<file path="src/rtl/program_loader.sv">
// rtl/program_loader.sv - assembles UART bytes into 32-bit words and writes them to instruction memory
module program_loader #(
    parameter int                   RAM_WIDTH  = 32,
    parameter int                   RAM_DEPTH  = 2048,
    parameter int                   ADDR_WIDTH = 11,
    parameter logic [RAM_WIDTH-1:0] HALT_WORD  = 32'hFFFF_FFFF
) (
    input  logic                  i_clk,
    input  logic                  i_reset,
    input  logic                  i_start,
    input  logic [7:0]            i_rx_data,
    input  logic                  i_rx_done,
    output logic                  o_wr_en,
    output logic [ADDR_WIDTH-1:0] o_wr_addr,
    output logic [RAM_WIDTH-1:0]  o_wr_data,
    output logic                  o_busy,
    output logic                  o_done,
    output logic                  o_overflow,
    output logic [ADDR_WIDTH:0]   o_word_count
);

    localparam logic [2:0] IDLE    = 3'd0;
    localparam logic [2:0] RECEIVE = 3'd1;
    localparam logic [2:0] WRITE   = 3'd2;
    localparam logic [2:0] DONE    = 3'd3;
    localparam logic [2:0] ERROR   = 3'd4;

    localparam logic [ADDR_WIDTH-1:0] LAST_ADDR = ADDR_WIDTH'(RAM_DEPTH - 1);
    localparam logic [ADDR_WIDTH-1:0] ADDR_ONE  = 1;
    localparam logic [ADDR_WIDTH:0]   CNT_ONE   = 1;

    logic [2:0]            state_q, state_d;
    logic [ADDR_WIDTH-1:0] addr_q, addr_d;
    logic [1:0]            byte_cnt_q, byte_cnt_d;
    logic [RAM_WIDTH-1:0]  word_q, word_d;
    logic                  wr_en_q, wr_en_d;
    logic [ADDR_WIDTH-1:0] wr_addr_q, wr_addr_d;
    logic [RAM_WIDTH-1:0]  wr_data_q, wr_data_d;
    logic                  busy_q, busy_d;
    logic                  done_q, done_d;
    logic                  overflow_q, overflow_d;
    logic [ADDR_WIDTH:0]   word_count_q, word_count_d;
    logic [RAM_WIDTH-1:0]  shifted;

    // Big-endian: earlier bytes migrate towards the MSBs as later ones arrive
    assign shifted = {word_q[RAM_WIDTH-9:0], i_rx_data};

    always_comb begin
        state_d      = state_q;
        addr_d       = addr_q;
        byte_cnt_d   = byte_cnt_q;
        word_d       = word_q;
        wr_en_d      = 1'b0;
        wr_addr_d    = wr_addr_q;
        wr_data_d    = wr_data_q;
        busy_d       = busy_q;
        done_d       = done_q;
        overflow_d   = overflow_q;
        word_count_d = word_count_q;
        case (state_q)
            IDLE, DONE, ERROR: begin
                if (i_start) begin
                    state_d      = RECEIVE;
                    addr_d       = '0;
                    byte_cnt_d   = 2'd0;
                    word_count_d = '0;
                    done_d       = 1'b0;
                    overflow_d   = 1'b0;
                    busy_d       = 1'b1;
                end
            end
            RECEIVE: begin
                if (i_rx_done) begin
                    word_d = shifted;
                    if (byte_cnt_q == 2'd3) begin
                        byte_cnt_d = 2'd0;
                        state_d    = WRITE;
                        wr_en_d    = 1'b1;
                        wr_addr_d  = addr_q;
                        wr_data_d  = shifted;
                    end else begin
                        byte_cnt_d = byte_cnt_q + 2'd1;
                    end
                end
            end
            WRITE: begin
                word_count_d = word_count_q + CNT_ONE;
                if (wr_data_q == HALT_WORD) begin
                    state_d = DONE;
                    done_d  = 1'b1;
                    busy_d  = 1'b0;
                end else if (addr_q == LAST_ADDR) begin
                    state_d    = ERROR;
                    overflow_d = 1'b1;
                    busy_d     = 1'b0;
                end else begin
                    state_d = RECEIVE;
                    addr_d  = addr_q + ADDR_ONE;
                    // A strobe landing in the write cycle starts the next word
                    if (i_rx_done) begin
                        word_d     = shifted;
                        byte_cnt_d = 2'd1;
                    end
                end
            end
            default: state_d = IDLE;
        endcase
    end

    always_ff @(posedge i_clk) begin
        if (!i_reset) begin
            state_q      <= IDLE;
            addr_q       <= '0;
            byte_cnt_q   <= 2'd0;
            word_q       <= '0;
            wr_en_q      <= 1'b0;
            wr_addr_q    <= '0;
            wr_data_q    <= '0;
            busy_q       <= 1'b0;
            done_q       <= 1'b0;
            overflow_q   <= 1'b0;
            word_count_q <= '0;
        end else begin
            state_q      <= state_d;
            addr_q       <= addr_d;
            byte_cnt_q   <= byte_cnt_d;
            word_q       <= word_d;
            wr_en_q      <= wr_en_d;
            wr_addr_q    <= wr_addr_d;
            wr_data_q    <= wr_data_d;
            busy_q       <= busy_d;
            done_q       <= done_d;
            overflow_q   <= overflow_d;
            word_count_q <= word_count_d;
        end
    end

    assign o_wr_en      = wr_en_q;
    assign o_wr_addr    = wr_addr_q;
    assign o_wr_data    = wr_data_q;
    assign o_busy       = busy_q;
    assign o_done       = done_q;
    assign o_overflow   = overflow_q;
    assign o_word_count = word_count_q;

endmodule

</file>
<file path="config.mk">
export PLATFORM = asap7
export DESIGN_NAME = program_loader
export DESIGN_NICKNAME = d
export VERILOG_FILES = /design/src/rtl/program_loader.sv
export SDC_FILE = /design/constraint.sdc
export NUM_CORES = 1
export LEC_CHECK = 0
export BUFFER_PORTS_ARGS = -buffer_cell BUFx2_ASAP7_75t_R
export CAP_MARGIN = 40
export CORE_UTILIZATION = 47
export CORNER = TC
export DETAILED_ROUTE_END_ITERATION = 12
export GPL_ROUTABILITY_DRIVEN = 1
export PLACE_DENSITY_LB_ADDON = 0.15
export SLEW_MARGIN = 20
export SYNTH_ARGS = -nofsm -noshare
export SYNTH_HDL_FRONTEND = slang
export SYNTH_SLANG_ARGS = --single-unit
</file>
<file path="constraint.sdc">
# times in ps, capacitances in fF
create_clock -name i_clk -period 415 [get_ports i_clk]
set_input_delay 62.25 -clock i_clk [delete_from_list [all_inputs] [get_ports i_clk]]
set_output_delay 62.25 -clock i_clk [all_outputs]
set_load 10 [all_outputs]
</file>
Word-level counts from Yosys, hierarchy flattened

Cells that the tools add are included.

Multiplexer cells: 34
Reduce and logical (&&, ||, !) cells: 15
Equal/unequal tests: 16
$add $sub $neg: 3

Operators with widths:

| kind                  | count |
|---|---|
| $mux 32               | 3 |
| $pmux 32 s2           | 1 |
| $mux 11               | 3 |
| $eq 32x32->1 const B  | 1 |
| $pmux 12 s2           | 1 |
| $pmux 11 s2           | 1 |
| $reduce_and 3->1      | 6 |
| $ne 2x2->1 const B    | 8 |
| $mux 3                | 5 |
| $add 12x1->12 const B | 1 |
| $mux 12               | 1 |
| $mux 2                | 6 |
| $add 11x1->11 const B | 1 |
| $eq 11x11->1 const B  | 1 |
| $pmux 3 s3            | 1 |
| $mux 1                | 8 |
| $reduce_and 4->1      | 2 |
| $eq 3x2->1 const B    | 2 |
| $pmux 1 s2            | 3 |
| $pmux 2 s3            | 1 |
| $reduce_and 6->1      | 1 |
| $reduce_bool 2->1     | 2 |
| $eq 3x1->1 const B    | 1 |
| $eq 3x3->1 const B    | 1 |
| 7 further kinds       | 7 |

Output and inout port bits: 59
Register bits after elaboration: 107

Depth between registers and ports, before layout

Depth in word-level cells: 4
Gate-level depth with buffers: 8
Mapped depth without buffers: 5

Worst setup path after synthesis

OpenSTA, ideal clock, no wires.

Path kind: register to register
Start point: reg state_q[0]
End point: reg wr_data_q[10] (netlist: o_wr_data[10])
Arrival: 283.8 ps
Cell stages (with the launch flop): 8
Slack: 110.7 ps
Path through: DFFHQNx1 INVx1 AND3x1 AND4x1 BUFx2 BUFx3 BUFx2 OA211x2

Word-level cells in the longest chain between the ends: 2

Ends and longest elaborated chain:

| item                       | line | RTL |
|---|---|---|
| start: declaration         | 32   | `logic [2:0] state_q, state_d;` |
| start signal: assignment   | 124  | `state_q <= state_d;` |
| $eq 3x1->1                 | 60   | `case (state_q)` |
| $reduce_and 3->1 (no line) | --   |  |
| end signal: assignment     | 130  | `wr_data_q <= wr_data_d;` |
| end: declaration           | 38   | `logic [RAM_WIDTH-1:0] wr_data_q, wr_data_d;` |

Every way passes these cells.
A chain may end at the register's enable or synchronous reset.

Worst setup path after layout

Start point: reg state_q[0]
End point: reg wr_addr_q[0] (netlist: o_wr_addr[0])

Word-level cells in the longest chain between the ends: 2

Ends and longest elaborated chain:

| item                       | line | RTL |
|---|---|---|
| $eq 3x1->1                 | 60   |  |
| $reduce_and 3->1 (no line) | --   |  |
| end signal: assignment     | 129  | `wr_addr_q <= wr_addr_d;` |
| end: declaration           | 37   | `logic [ADDR_WIDTH-1:0] wr_addr_q, wr_addr_d;` |

Every way passes these cells.

==> flow_summary.ini <==
[cells_and_area]
stdcell_area_sq_um = 74.6
num_antenna_cells = 0
fin_nets = 570
drive_above_1_share = 0.375
syn2layout_area_growth_pct = 9.99
layout_commonest_cell = DFFHQNx1
final_cell_mix = 99 x DFFHQNx1, 82 x INVx1, 72 x BUFx2, 56 x OA211x2, 50 x NAND2x1

[global_route]
grt_pass1_wl_um = 2010
grt_pass1_vias = 4178
track_usage = 0.0793
grt_max_degree = 66
grt_overflow = 0

[place]
place_hpwl_um = 920
place_congestion = 0.537
portBuffers = 70
place_area_sq_um = 72.8

[synth]
syn_area_sq_um = 67.9
synth_nets = 517
synth.distinct_cells = 34
ys_ff_latch = 99
yosys_warnings = 1
yosysSeqAreaShare = 0.425
synth_area_per_cell_sq_um = 0.134
postSynthCellCount = 505

[detailed_routing]
first_pass_iters = 4
wl_um = 1260
drc = 0
avgRoutedWirePerCell_um = 1.94
via_per_inst = 7.01
num_vias = 4557
postRouteAntennaNets = 0
initialDrtViolationCount = 111

[status]
status = complete, no violations

[clocking]
cts_hold_buffers = 0
root_buffer = BUFx4
clk_pin_slew_ps = 28
cts_sinks = 99
cts_tree = built
clockBufferDepth = 2
cts_setup_buffers = 0
ctsHtreeMaxLevel = 3
insertion_delay_ps = 66
cts_resized = 0
cts_made_buffers = 9

[min_path]
holdPathStages = 4
hp-class = input pin to flip-flop

[timing]
fin_tns_setup_ps = 0
slew_headroom = 0.505
tightest_slew_ps = 159
finalSetupViolCount = 0
rsz0062_at_grt = no
final_hold_viol_count = 0
max_freq_mhz = 2910
period_minus_slack_ps = 344
worst_clock_skew_ps = 4.75
drv_slew = 0
finalCritPeriodShare = 0.828
fin_hold_ws_ps = 40.2

[worst_setup_path]
cp_data_required_time_ps = 477
endpoint_kind = flip-flop
worstPathArrival_ps = 406
cp_max_fo = 65
crit_type = flip-flop to flip-flop
reg2regPathDepth = 6
startpoint_type = flip-flop

[power]
leakage_uw = 0.0690
p_per_area_mw_per_mm2 = 10100
ir_drop_uv = 3310

[floorplanning]
die_h_um = 14.0
initial_core_util = 0.476
die-area_sq_um = 196
rows = 44
core-area_sq_um = 142
ios = 71
die-width_um = 14.0

[run]
max-cap-violations = 0
[cell type report]
type / count / area (sq um)
fillers: 733 / 67.8
clock buffers: 13 / 1.62
flip-flops and latches: 99 / 28.9
clock inverters: 2 / 0.204
repair buffers: 76 / 5.69
well taps: 88 / 2.57
inverters: 82 / 3.59
multi-input cells: 290 / 32.1
[layer usage]
metal | global-route usage | routed length, um
M2 | 0.194 | 556
M3 | 0.139 | 568
M4 | 0.0279 | 98
M5 | 0.0293 | 38
M6 | 0 | 0
M7 | 0 | 0
[final timing paths]
path / from / end / slack [ps]
worst max-delay path: state_q[0] / o_wr_addr[0] / 71
worst min-delay path: i_rx_data[7] / word_q[7] / 40
worst max register to register: state_q[0] / o_wr_addr[0] / 71
worst min register to register: o_overflow / o_overflow / 53
[metrics by stage]
step / util / cells / setup slack (ps) / power, uW
2_1_floorplan: - / 505 / 111 / 599
3_3_place_gp: 0.511 / 635 / 87.6 / 593
3_5_place_dp: 0.511 / 635 / 83.2 / 595
4_1_cts: 0.524 / 650 / 80.4 / 753
5_1_grt: 0.524 / 650 / 62.6 / 773
6_report: 0.524 / 650 / 71.3 / 751
[power breakdown]
group          leakage, uW  total, uW  internal, uW  switching, uW
clock network      0.00232        168          75.3           93.0
registers           0.0218        377           341           35.7
logic               0.0449        205          79.1            126
total               0.0690        751           496            255
[critical path, cell delays in order, from the launching register on]
cell,delay [ps]
DFFHQNx1,74
INVx1,28
AND3x1,51
AND4x1,44
BUFx6f,37
NAND2x1,20
OA211x2,42
[sequential cells by signal, summed over array words and instances, names as in the netlist]
name          flops
o_wr_data        32
word_q           24
o_word_count     12
addr_q           11
o_wr_addr        11
state_q           3
byte_cnt_q        2
o_busy            1
o_done            1
o_overflow        1
o_wr_en           1
[cells in the mapped netlist, drive strengths merged]
cell | count | area, sq um
OR5 | 4 | 0.481
OAI21 | 4 | 0.467
NOR3 | 2 | 0.321
AOI21 | 5 | 0.583
AO31 | 2 | 0.467
AND3 | 16 | 1.40
AND4 | 4 | 0.408
NOR2 | 11 | 0.962
BUF | 34 | 3.30
AO32 | 1 | 0.117
AOI211 | 1 | 0.175
AO211 | 1 | 0.233
AO22 | 1 | 0.131
OA211 | 56 | 6.53
OR3 | 15 | 1.31
AND5 | 2 | 0.408
AOI221 | 24 | 4.90
AO21 | 13 | 1.14
AOI22 | 2 | 0.292
AND2 | 37 | 3.24
NAND2 | 50 | 4.37
OR2 | 7 | 0.612
OR4 | 21 | 2.20
DFFHQN | 99 | 28.9
OA21 | 7 | 0.714
INV | 82 | 3.59
XNOR2 | 4 | 0.642
[logic make-up after synthesis]
kind of cell	Yosys count	share of synthesized area
XOR/XNOR	4	0.00945
buffers and inverters	116	0.101
AND/OR/NAND/NOR	169	0.232
AO/OA/AOI/OAI	117	0.232
flip-flops	99	0.425
Note: power is estimated with default switching activity, not from simulation.
